[src/rtl/cmp_pkg.sv]
// Shared definitions for the frame min/max tracker and its comparator.
// State encodings and default widths.
package cmp_pkg;

  localparam int WIDTH_DEF = 16;
  localparam int CNT_W_DEF = 16;

  localparam logic [1:0] ST_IDLE  = 2'd0;
  localparam logic [1:0] ST_ACCUM = 2'd1;
  localparam logic [1:0] ST_HOLD  = 2'd2;

  typedef enum logic [1:0] {
    IDLE  = ST_IDLE,
    ACCUM = ST_ACCUM,
    HOLD  = ST_HOLD
  } state_t;

endpackage

[src/rtl/mag_cmp.sv]
// Unsigned magnitude comparator: greater = (a > b), equal = (a == b).
// Ports: a, b operands; greater, equal results. Purely combinational.
module mag_cmp
  import cmp_pkg::*;
#(
  parameter int WIDTH = WIDTH_DEF
) (
  input  logic [WIDTH-1:0] a,
  input  logic [WIDTH-1:0] b,
  output logic             greater,
  output logic             equal
);

  assign greater = (a > b);
  assign equal   = (a == b);

endmodule

[src/rtl/frame_minmax_tracker.sv]
// Per-frame running max/min/first-max-index/count over a valid/ready stream.
// Ports: clk, rst; in_* sample stream; out_* held frame result.
module frame_minmax_tracker
  import cmp_pkg::*;
#(
  parameter int WIDTH = WIDTH_DEF,
  parameter int CNT_W = CNT_W_DEF
) (
  input  logic             clk,
  input  logic             rst,
  input  logic             in_valid,
  output logic             in_ready,
  input  logic [WIDTH-1:0] in_data,
  input  logic             in_last,
  output logic             out_valid,
  input  logic             out_ready,
  output logic [WIDTH-1:0] out_max,
  output logic [WIDTH-1:0] out_min,
  output logic [CNT_W-1:0] out_max_idx,
  output logic [CNT_W-1:0] out_count,
  output logic             out_ovf
);

  state_t state, state_nx;

  logic gt_max, eq_max;
  logic gt_min, eq_min;
  logic acc_in;
  logic cnt_full;

  mag_cmp #(.WIDTH(WIDTH)) u_cmp_max (
    .a       (in_data),
    .b       (out_max),
    .greater (gt_max),
    .equal   (eq_max)
  );

  mag_cmp #(.WIDTH(WIDTH)) u_cmp_min (
    .a       (in_data),
    .b       (out_min),
    .greater (gt_min),
    .equal   (eq_min)
  );

  assign acc_in   = in_valid && in_ready;
  assign cnt_full = &out_count;

  always_ff @(posedge clk) begin
    if (rst) state <= IDLE;
    else     state <= state_nx;
  end

  always_comb begin
    state_nx  = state;
    in_ready  = 1'b0;
    out_valid = 1'b0;
    unique case (state)
      IDLE: begin
        in_ready = 1'b1;
        if (in_valid) state_nx = in_last ? HOLD : ACCUM;
      end
      ACCUM: begin
        in_ready = 1'b1;
        if (in_valid && in_last) state_nx = HOLD;
      end
      HOLD: begin
        out_valid = 1'b1;
        if (out_ready) state_nx = IDLE;
      end
      default: state_nx = IDLE;
    endcase
  end

  // Ties on max are ignored so the earliest index survives.
  // count saturates at all-ones, which also clamps max_idx.
  always_ff @(posedge clk) begin
    if (rst) begin
      out_max     <= '0;
      out_min     <= '0;
      out_max_idx <= '0;
      out_count   <= '0;
      out_ovf     <= 1'b0;
    end else if (acc_in && state == IDLE) begin
      out_max     <= in_data;
      out_min     <= in_data;
      out_max_idx <= '0;
      out_count   <= CNT_W'(1);
      out_ovf     <= 1'b0;
    end else if (acc_in) begin
      if (gt_max) begin
        out_max     <= in_data;
        out_max_idx <= out_count;
      end
      if (!gt_min && !eq_min) out_min <= in_data;
      if (cnt_full) out_ovf   <= 1'b1;
      else          out_count <= out_count + CNT_W'(1);
    end
  end

  logic unused_eq;
  assign unused_eq = eq_max;

endmodule

[config.mk]
export PLATFORM = asap7
export DESIGN_NAME = frame_minmax_tracker
export DESIGN_NICKNAME = d
export VERILOG_FILES = /design/src/rtl/cmp_pkg.sv /design/src/rtl/mag_cmp.sv /design/src/rtl/frame_minmax_tracker.sv
export SDC_FILE = /design/constraint.sdc
export NUM_CORES = 1
export LEC_CHECK = 0
export BUFFER_PORTS_ARGS = -buffer_cell BUFx3_ASAP7_75t_R
export CORE_UTILIZATION = 37
export CORNER = TC
export CTS_BUF_LIST = BUFx8_ASAP7_75t_R
export CTS_CLUSTER_SIZE = 8
export DETAILED_ROUTE_END_ITERATION = 10
export MAX_ROUTING_LAYER = M5
export PLACE_DENSITY = 0.65
export SETUP_SLACK_MARGIN = 30.0
export SLEW_MARGIN = 20
export SYNTH_ARGS = -nofsm -noshare
export SYNTH_HDL_FRONTEND = slang
export SYNTH_SLANG_ARGS = --single-unit
[constraint.sdc]
# times in ps, capacitances in fF
create_clock -name clk -period 320 [get_ports clk]
set_input_delay 64 -clock clk [delete_from_list [all_inputs] [get_ports clk]]
set_output_delay 64 -clock clk [all_outputs]
set_load 5 [all_outputs]
# Word level (Yosys, flattened, before mapping)
# Cells that the tools add are included.
dict set report op_classes {
  n_reduce_logical 20
  n_lt_le_gt_ge 2
  n_bitwise 1
  multipliers 0
  div 0
  eq_ne 7
  n_shift 0
  muxes 16
  n_addsub 1
}
# operator count
set ops {}
lappend ops {{16-bit two-way mux} 6}
lappend ops {{16-bit greater-than comparator} 2}
lappend ops {{17-bit AND reduction} 1}
lappend ops {{16-bit by 1-bit adder with 16-bit output, second input constant} 1}
lappend ops {{16-bit equality test} 1}
lappend ops {{16-bit AND reduction} 1}
lappend ops {{2-bit AND reduction} 5}
lappend ops {{2-bit two-way mux} 4}
lappend ops {{2-bit inequality test, second input constant} 3}
lappend ops {{2-bit one-hot mux with 3 select lines} 1}
lappend ops {{2-bit nonzero test} 3}
lappend ops {{1-bit two-way mux} 5}
lappend ops {{1-bit logical AND} 4}
lappend ops {{2-bit OR reduction} 2}
lappend ops {{3-bit AND reduction} 1}
lappend ops {{2-bit by 1-bit equality test with 1-bit output, second input constant} 1}
lappend ops {{2-bit equality test, second input constant} 1}
lappend ops {{1-bit logical NOT} 2}
lappend ops {{2-bit logical NOT} 1}
lappend ops {{2-bit by 1-bit inequality test with 1-bit output, second input constant} 1}
lappend ops {{1-bit NOT} 1}
dict set report totals {
  memories 0
  latch_bits 0
  reg_bits 67
  wordCells 54
  ramBits 0
  rom_bits 0
}

# Depth between registers and ports, before layout
# Gate-level depths: netlist of run 1.
dict set report logic_depth {
  depth_word 7
  depth_mapped 9
  ltp_nobuf 7
}

# Hierarchy
# A second synthesis of run 1 with hierarchy kept.
dict set report hier_totals {
  cells_unflattened 456
  area_unflattened_um2 55.404
}
# module n_inst area_each_um2 cells_each seq_area_each_um2
set modules_own_cells {}
lappend modules_own_cells {frame_minmax_tracker 1 42.661 336 19.537}
lappend modules_own_cells {mag_cmp 2 6.371 60 0.000}

# Worst setup path before layout of run 1
# Ideal clock, no wire load.
dict set report synth_timing {
  kind {reg-to-reg}
  startpoint {reg out_min[15]}
  endpoint {reg out_min[10]}
  synth_period_minus_slack_ps 338.3
  stages_incl_launch_ff 9
  arrival_time_ps 318.0
  required_time_ps 299.7
  slack_ps -18.3
  path_buffers 1
  cell_sequence {DFFHQNx1 -> XOR2x1 -> OA211x2 -> OA211x2 -> AND3x1 -> AOI221x1 -> NOR2x2 -> BUFx6f -> AOI211x1}
}
dict set report synth_between {
  elab_chain_len 5
  elab_cells_between_ends 7
  cone_classes {1 x order compare; 1 x eq/ne; 5 x reduce/logical}
}
# element line_no
set synth_lines {}
lappend synth_lines {{start: declaration} frame_minmax_tracker.sv:18} ;# output logic [WIDTH-1:0] out_min,
lappend synth_lines {{start signal: assignment} frame_minmax_tracker.sv:85} ;# out_min <= in_data;
lappend synth_lines {{start signal: assignment} frame_minmax_tracker.sv:94} ;# if (!gt_min && !eq_min) out_min <= in_data;
lappend synth_lines {{16-bit greater-than comparator or 16-bit equality test (tied branches)} {mag_cmp.sv:14, mag_cmp.sv:15}}
lappend synth_lines {{1-bit logical NOT} frame_minmax_tracker.sv:94}
lappend synth_lines {{1-bit logical AND *} frame_minmax_tracker.sv:94}
lappend synth_lines {{2-bit nonzero test (no line) *} n/a}
lappend synth_lines {{2-bit AND reduction (no line) *} n/a}
# Every way passes the cells marked *; elsewhere a longest branch is shown, timed or not.
# A chain may end at the register's enable or synchronous reset.

# Final worst setup path of run 1
dict set report layout_timing {
  startpoint {reg out_max[14]}
  endpoint {reg out_max[7]}
}
dict set report layout_between {
  elab_chain_len 3
}
# element line_no
set layout_lines {}
lappend layout_lines {{start: declaration} frame_minmax_tracker.sv:17} ;# output logic [WIDTH-1:0] out_max,
lappend layout_lines {{start signal: assignment} frame_minmax_tracker.sv:84} ;# out_max <= in_data;
lappend layout_lines {{start signal: assignment} frame_minmax_tracker.sv:91} ;# out_max <= in_data;
lappend layout_lines {{16-bit greater-than comparator} mag_cmp.sv:14} ;# assign greater = (a > b);
lappend layout_lines {{2-bit nonzero test (no line)} n/a}
lappend layout_lines {{2-bit AND reduction (no line)} n/a}
# No other way between the ends.

==> impl_metrics.ini, run 1 <==
[setup_path]
cp-start-kind = register
critical_path_arrival_ps = 356
path_class = reg -> reg
cp_slowest_cell = DFFHQNx1
cp-end-kind = register
worst-path-max-fanout = 8
worstPathCellList = XOR2x2, AND4x1, AND3x2, AO21x1, AOI21x1, BUFx3, NOR2x2, BUFx6f, OA211x2
cp_num_buf_inv = 2
crit_required_ps = 361
max_stage_delay_ps = 56
cp_top_family = simple AND/OR/NAND/NOR gates

[floorplanning]
core_um2 = 137
die_height_um = 13.9
start_util_pct = 38.1
rows = 43
ioPinCount = 88
dieArea_um2 = 193
fp.dieW_um = 13.9

[grt]
grt_max_degree = 37
gr-usage-all-layers_pct = 9.56
grt_pass1_wl_mm = 1.82
overflow = 0
grt_pass1_vias = 3874

[final_layout]
final_cell_mix = BUFx3, INVx1, DFFHQNx1
utilization_pct = 50.4
antenna_cells_inserted = 0
num-fill-cells = 743
multi_input_area_um2 = 27.6
final_cells = 640
area_growth_pct = 32.4
seq_area_um2 = 19.5
nets = 570
layout-drive-gt1-share_pct = 49.5
layout_commonest_cell = BUFx3

[drt]
vias_per_cell = 6.28
wl_m4_um = 91
firstDrtPassIters = 5
wl_m3_um = 527
ant_nets = 0
drt-initial-drc-count = 83
wl_per_cell_um = 1.80
via_count = 4021
drc_errors = 0
routed_wl_mm = 1.15
wl_m2_um = 495

[synthesis]
syn-cell-area_um2 = 52.3
ys_types = 31
syn_area_per_cell_um2 = 0.127
synth_nets = 432
synth_seq_area_share_pct = 37.4
synth_seq_cells = 67
syn-instance-count = 411
synth-main-ff-cell = DFFHQNx1
yosys_warnings = 1
ys_async_sr_fraction_pct = 0

[run]
maxCapViolations = 0

[sta]
final.setup.worst_slack_ps = 4.68
finalSetupViolations = 0
drv_slew = 0
fin_crit_sh_pct = 98.5
rsz0062_at_grt = true
tightest_slew_ps = 111
relSlewSlack_pct = 65.4
min_period_ps = 315
setup_tns_ps = 0
fmax_mhz = 3170
finClkSkew_ps = 2.71
final_hold_viol_count = 0

[placed_design]
hpwl_um = 855
portBuffers = 87
dp_slack_ps = -28.3
place_inst = 607
place_congestion = 0.552

[clock_tree]
clkTransAtPathRegs_ps = 15
ctsRootBufferMaster = BUFx8
h-tree-depth = 3
tritoncts = built
cts_buffers = 9
clockBufferDepth = 2
clkSinkCount = 67
insertion_delay_ps = 53

[power_and_ir_drop]
clock_power_share_pct = 28.9
power_frac_comb_pct = 31.8
leakagePower_nw = 65.4
p_int_mw = 0.519
pwr-share-seq_pct = 39.3
p_per_area_nw_per_um2 = 10800
switching_share_pct = 30.7
switching_power_mw = 0.230
irDropWorstVdd_mv = 3.57

[status]
status = completed

[hold_path]
min_path_type = in -> reg
[kinds of logic (layout without fill, tap and decap cells)]
logic type / after synthesis / after routing / synth area share (%)
AO/OA/AOI/OAI: 119 / 119 / 28.5
buffers and inverters: 105 / 248 / 10.0
AND/OR/NAND/NOR: 93 / 93 / 16.0
flip-flops: 67 / 67 / 37.4
XOR/XNOR: 24 / 24 / 7.42
adder cells (fa/ha/maj): 3 / 3 / 0.753
[repair_timing]
action                                  4_1_cts  5_1_grt
gates cloned                                  4        1
hold buffers                                  0        0
setup buffers                                 8        4
resized for setup                            12        4
endpoints found under the setup margin       51       56
pin swaps                                    15       16
[synthesized netlist by cell type, drive strengths merged, types with 5 or more instances]
cell type / instances / share of area [%]
BUF: 19 / 2.8
INV: 86 / 7.2
OR3: 24 / 4.0
XNOR2: 6 / 1.8
AO221: 5 / 1.4
OAI21: 7 / 1.6
AND2: 11 / 1.8
OA21: 19 / 3.7
AO22: 7 / 1.8
OA211: 44 / 9.8
AO21: 9 / 1.5
NOR2: 7 / 1.3
AND3: 13 / 2.2
OR4: 6 / 1.2
XOR2: 18 / 5.6
AOI21: 5 / 1.1
DFFHQN: 67 / 37
NAND2: 21 / 3.5
AOI211: 18 / 6.0
OR2: 8 / 1.3
[layout make-up]
type / instances / share of cell area, %
Clock inverter: 5 / 0.485
Multi-Input combinational cell: 239 / 39.9
Sequential cell: 67 / 28.2
Clock buffer: 11 / 2.78
Timing Repair Buffer: 146 / 19.6
Tap cell: 86 / 3.63
Inverter: 86 / 5.44
[stage by stage]
step	area, µm²	hold slack, ps	total power, mW
CTS	68.6	43.3	0.751
finish	69.2	45.1	0.748
floorplan	52.5	58.9	0.460
global route	69.2	42.2	0.773
global placement	64.9	61.1	0.527
detailed placement	64.9	60.8	0.529
[final timing paths]
| path | start | to | slack (ps) | depth (start not counted) |
|---|---|---|---|---|
| max | out_max[14] | out_max[7] | 5 | 9 |
| min reg2reg | out_min[8] | out_min[8] | 62 | 1 |
| min | rst | out_min[0] | 45 | 2 |
| max reg2reg | out_max[14] | out_max[7] | 5 | 9 |
[worst reg2reg max path, stage delays in order (launching register included)]
cell,delay [ps]
DFFHQNx1,56
XOR2x2,39
AND4x1,36
AND3x2,34
AO21x1,25
AOI21x1,19
BUFx3,28
NOR2x2,14
BUFx6f,25
OA211x2,28
[metal layers]
layer,global-route usage (%),part of all wire [%],vias to the layer above
M7,-,0,-
M4,2.28,7.9,38
M2,17.3,43,2116
M5,2.50,3.0,0
M1,-,-,1669
M3,13.9,46,198
M6,-,0,0
[power groups by stage]
stage          clock network (mW)  registers, mW  logic [mW]
6_report                    0.216          0.294       0.238
5_1_grt                     0.229          0.295       0.249
4_1_cts                     0.219          0.294       0.238
3_5_place_dp                    0          0.302       0.227
3_3_place_gp                    0          0.301       0.226
2_1_floorplan                   0          0.303       0.158
[flip-flops by register name (all words and copies together) (netlist names)]
name	count
out_ovf	1
out_min	16
out_max	16
out_count	16
out_max_idx	16
state	2
Note: power is estimated with default switching activity, not from simulation.
==> run 2: changes to the inputs <==
MAX_ROUTING_LAYER = unset   (was M5)
SYNTH_HIERARCHICAL = 1   (was unset)
SYNTH_MINIMUM_KEEP_SIZE = 0   (was unset)
==> run 2 against run 1 <==
Against the previous run:
- synthesized area up 5.9%
- critical endpoint is now out_min[10]
- synthesized cell count increased by 11%
- clock skew is 0.47 ps higher
- highest routed layer unchanged
- power fell by 1.6%
- the run now ends with setup timing unresolved
- critical path type unchanged
- via count rose by 12%
==> impl_metrics.ini, run 2 <==
[status]
status = finished, violations left
violations = setup timing

[drt]
wl_m3_um = 591
wl_per_cell_um = 1.73
drt-initial-drc-count = 105
firstDrtPassIters = 3
drc_errors = 0
vias_per_cell = 6.17
via_count = 4491
routed_wl_mm = 1.26
wl_m4_um = 102
ant_nets = 0
wl_m2_um = 511

[setup_path]
path_class = reg -> reg
crit_required_ps = 362
reg2reg_depth = 11
worst-r2r-setup-slack_ps = -37
critical_path_arrival_ps = 399
cp-start-kind = register
worst-path-max-fanout = 14
cp-end-kind = register

[placed_design]
hpwl_um = 965
portBuffers = 87
postPlaceCellArea_um2 = 72.8
place_congestion = 0.533

[power_and_ir_drop]
pwr-share-seq_pct = 38.1
p_per_area_nw_per_um2 = 9670
leakagePower_nw = 73.6
power.total_mw = 0.736
switching_power_mw = 0.229
irDropWorstVdd_mv = 2.62
clock_power_share_pct = 30.5
p_int_mw = 0.507
power_frac_comb_pct = 31.4
switching_share_pct = 31.2

[sta]
finClkSkew_ps = 3.18
fmax_mhz = 2800
tightest_slew_ps = 72.7
fin_crit_sh_pct = 112
rsz0062_at_grt = true
finalSetupViolations = 48
relSlewSlack_pct = 77.3
final.setup.worst_slack_ps = -37.1
min_period_ps = 357
drv_slew = 0
final_hold_viol_count = 0

[grt]
grt_max_degree = 35
grt_pass1_vias = 4326
overflow = 0
grt_pass1_wl_mm = 2.02
gr-usage-all-layers_pct = 7.91

[run]
maxCapViolations = 0

[hold_path]
min_path_type = in -> reg
hold-path-cell-count = 2

[floorplanning]
dieArea_um2 = 202
start_util_pct = 38.3
die_height_um = 14.2
ioPinCount = 88
core_um2 = 144
rows = 44
fp.dieW_um = 14.2

[clock_tree]
clkTransAtPathRegs_ps = 16
clkSinkCount = 67
h-tree-depth = 3
cts_buffers = 9
tritoncts = built
cts_hold_buf = 0
insertion_delay_ps = 54
ctsRootBufferMaster = BUFx8
clockBufferDepth = 2

[synthesis]
synth_nets = 476
syn-cell-area_um2 = 55.3
syn_area_per_cell_um2 = 0.122
syn-instance-count = 455
yosys_warnings = 34

[final_layout]
nets = 656
layout-drive-gt1-share_pct = 53.3
layout_commonest_cell = BUFx3
final_cell_area_um2 = 76.2
area_growth_pct = 37.7
final_cell_mix = BUFx3, INVx1, DFFHQNx1
antenna_cells_inserted = 0
## run 2: layer usage
layer	part of all wire, %	vias up	track usage, %
M1	-	1854	-
M2	41	2372	17.3
M3	47	211	15.4
M4	8.1	54	2.87
M5	4.1	0	2.97
M6	0	0	0
M7	0	-	0
## run 2: cell type report
type | instances | area, µm²
Fill cell | 793 | 68.2
Sequential cell | 67 | 19.5
Tap cell | 88 | 2.57
Clock buffer | 10 | 1.75
Inverter | 105 | 4.81
Timing Repair Buffer | 191 | 17.3
Multi-Input combinational cell | 261 | 29.6
Clock inverter | 6 | 0.598
## run 2: worst max-delay path, stage by stage (launching register included)
cell	delay (ps)
DFFHQNx1	59
INVx2	14
XNOR2x1	21
OA211x2	38
OA211x2	38
AO221x1	34
AO31x2	21
OR2x2	22
AO21x2	29
BUFx6f	27
NAND2x1	12
OA211x2	28
## run 2: path summary, 6_finish.rpt
path / from / to
worst max-delay path: out_min[14] / out_min[10]
worst min-delay path: rst / out_count[0]
worst max register to register: out_min[14] / out_min[10]
worst min register to register: out_count[6] / out_count[6]
## run 2: what timing repair did
action,in CTS,in global routing
gates resized for setup,6,5
endpoints found under the setup margin,48,51
pin swaps,20,16
cloned,6,0
setup buffers,1,1
## run 2: power by group through the flow
stage	clock network (mW)	registers (mW)	logic [mW]
after floorplan	0	0.289	0.142
after global placement	0	0.289	0.223
after detailed placement	0	0.289	0.225
after CTS	0.228	0.281	0.231
after global routing	0.236	0.281	0.242
final	0.224	0.281	0.231
## run 2: through the flow
| step | instances | hold slack, ps | setup slack (ps) | util [%] | setup TNS [ps] |
|---|---|---|---|---|---|
| 5_1_grt | 728 | 21.6 | -48.6 | 52.8 | -1963 |
| 2_1_floorplan | 455 | 59.6 | -51.5 | - | -1502 |
| 4_1_cts | 727 | 21.0 | -37.9 | 52.5 | -1544 |
| 3_3_place_gp | 704 | 62.2 | -51.1 | 50.5 | -2141 |
| 3_5_place_dp | 704 | 62.7 | -55.3 | 50.5 | -2197 |
| 6_report | 728 | 21.6 | -37.1 | 52.8 | -1398 |
==> run 3: changes to the inputs <==
CORE_UTILIZATION = 45   (was 37)
PLACE_DENSITY = 0.75   (was 0.65)
==> run 3 against run 2 <==
Against the previous run:
- clock power about the same
- non-clock buffer count is 4 higher
- the flow still finishes with violations (setup timing)
- core utilization rose by 12 points
- highest routed layer unchanged
- wire length about the same
- sequential power hardly changed
==> impl_metrics.ini, run 3 (synthesized netlist as in run 2, its figures left out) <==
[status]
status = finished, violations left
violations = setup timing

[drt]
drt-initial-drc-count = 102
drc_errors = 0
via_count = 4584
routed_wl_mm = 1.26
vias_per_cell = 6.33
ant_nets = 0
firstDrtPassIters = 4
wl_per_cell_um = 1.74

[clock_tree]
tritoncts = built
cts_hold_buf = 0
clkTransAtPathRegs_ps = 17
ctsRootBufferMaster = BUFx8
h-tree-depth = 3
clkSinkCount = 67
insertion_delay_ps = 54
clockBufferDepth = 2
cts_buffers = 9

[floorplanning]
dieArea_um2 = 171
rows = 40
start_util_pct = 46.5
core_um2 = 119
ioPinCount = 88
die_height_um = 13.1
fp.dieW_um = 13.1

[setup_path]
worst-path-max-fanout = 17
crit_top_cell = OA211x2
max_stage_delay_ps = 61
cp-end-kind = register
worstPathCellList = INVx2, XNOR2x1, OA211x2, OA211x2, AO221x1, AO31x2, OR2x2, AO21x2, BUFx6f, NAND2x1, OA211x2
path_class = reg -> reg
crit_required_ps = 362
cp-start-kind = register
critical_path_arrival_ps = 401
cp_slowest_cell = DFFHQNx1

[sta]
fin_crit_sh_pct = 112
tightest_slew_ps = 76.9
final.setup.worst_slack_ps = -39.6
min_period_ps = 360
fmax_mhz = 2780
finClkSkew_ps = 3.16
drv_slew = 0
relSlewSlack_pct = 76.0
final_hold_viol_count = 0
rsz0062_at_grt = true
finalSetupViolations = 48

[power_and_ir_drop]
pwr-share-seq_pct = 37.8
p_per_area_nw_per_um2 = 9620
irDropWorstVdd_mv = 7.61
switching_power_mw = 0.238
p_int_mw = 0.505
power_frac_comb_pct = 32.2
leakagePower_nw = 75.0
switching_share_pct = 32.1
clock_power_share_pct = 30.0

[placed_design]
place_congestion = 0.569
dp_slack_ps = -54.0
portBuffers = 87
place_inst = 695
hpwl_um = 957

[grt]
grt_pass1_vias = 4489
grt_pass1_wl_mm = 2.05
gr-usage-all-layers_pct = 9.43
overflow = 0
grt_max_degree = 35

[final_layout]
num-fill-cells = 625
layout-drive-gt1-share_pct = 53.9
final_cell_mix = BUFx3, INVx1, DFFHQNx1
nets = 660
final_cells = 724
layout_commonest_cell = BUFx3
antenna_cells_inserted = 0
area_growth_pct = 39.6

[run]
maxCapViolations = 0

[hold_path]
min_path_type = in -> reg
run 3: routing by layer:
layer / vias up / wire (µm) / part of all wire [%] / global-route usage, %
M1: 1862 / - / - / -
M2: 2392 / 468 / 37 / 20.2
M3: 261 / 599 / 48 / 18.7
M4: 69 / 130 / 10 / 3.48
M5: 0 / 58 / 4.6 / 3.86
M6: 0 / 0 / 0 / 0
M7: - / 0 / 0 / 0
run 3: final cells by class:
cell class	count	area (µm²)	share of cell area, %
timing repair buffer	195	18.0	23.3
clock inverter	7	1.15	1.49
sequential	67	19.5	25.3
inverter	105	4.81	6.23
tap	80	2.33	3.02
multi-input combinational	261	29.8	38.6
clock buffer	9	1.57	2.04
run 3: critical path, delay by kind of cell (launching register included):
kind / cells / cell delay, ps
xor gates and xnor gates: 1 / 21
DFF: 1 / 61
buffers and inverters: 2 / 41
and+or+nand+nor: 2 / 35
AOI/OAI and AO/OA: 6 / 187
run 3: metrics by stage:
step	utilization (%)	power, mW	hold slack (ps)	setup TNS (ps)	area [µm²]
floorplan	-	0.431	59.6	-1502	56.0
global placement	60.9	0.511	62.2	-1839	72.4
detailed placement	60.9	0.514	63.8	-1956	72.4
CTS	64.6	0.744	19.5	-1552	76.9
global route	64.9	0.765	19.1	-1847	77.2
finish	64.9	0.743	20.5	-1539	77.2
run 3: timing repair:
action / 4_1_cts / 5_1_grt
cloned: 5 / 0
pin swaps: 28 / 13
resized for setup: 14 / 5
setup endpoints to repair: 48 / 48
setup buffers: 7 / 1
run 3: power by group through the flow:
stage          Sequential, mW  Combinational, mW  Clock, mW
2_1_floorplan           0.289              0.142          0
3_3_place_gp            0.289              0.222          0
3_5_place_dp            0.289              0.225          0
4_1_cts                 0.281              0.238      0.225
5_1_grt                 0.281              0.249      0.235
6_report                0.281              0.239      0.223
run 3: path summary, 6_finish.rpt:
check	startpoint	endpoint	slack, ps	depth (start not counted)
setup reg to reg	out_min[6]	out_min[10]	-40	11
hold reg to reg	out_count[6]	out_count[6]	63	1
setup / recovery	out_min[6]	out_min[10]	-40	11
hold / removal	rst	out_count[0]	20	2
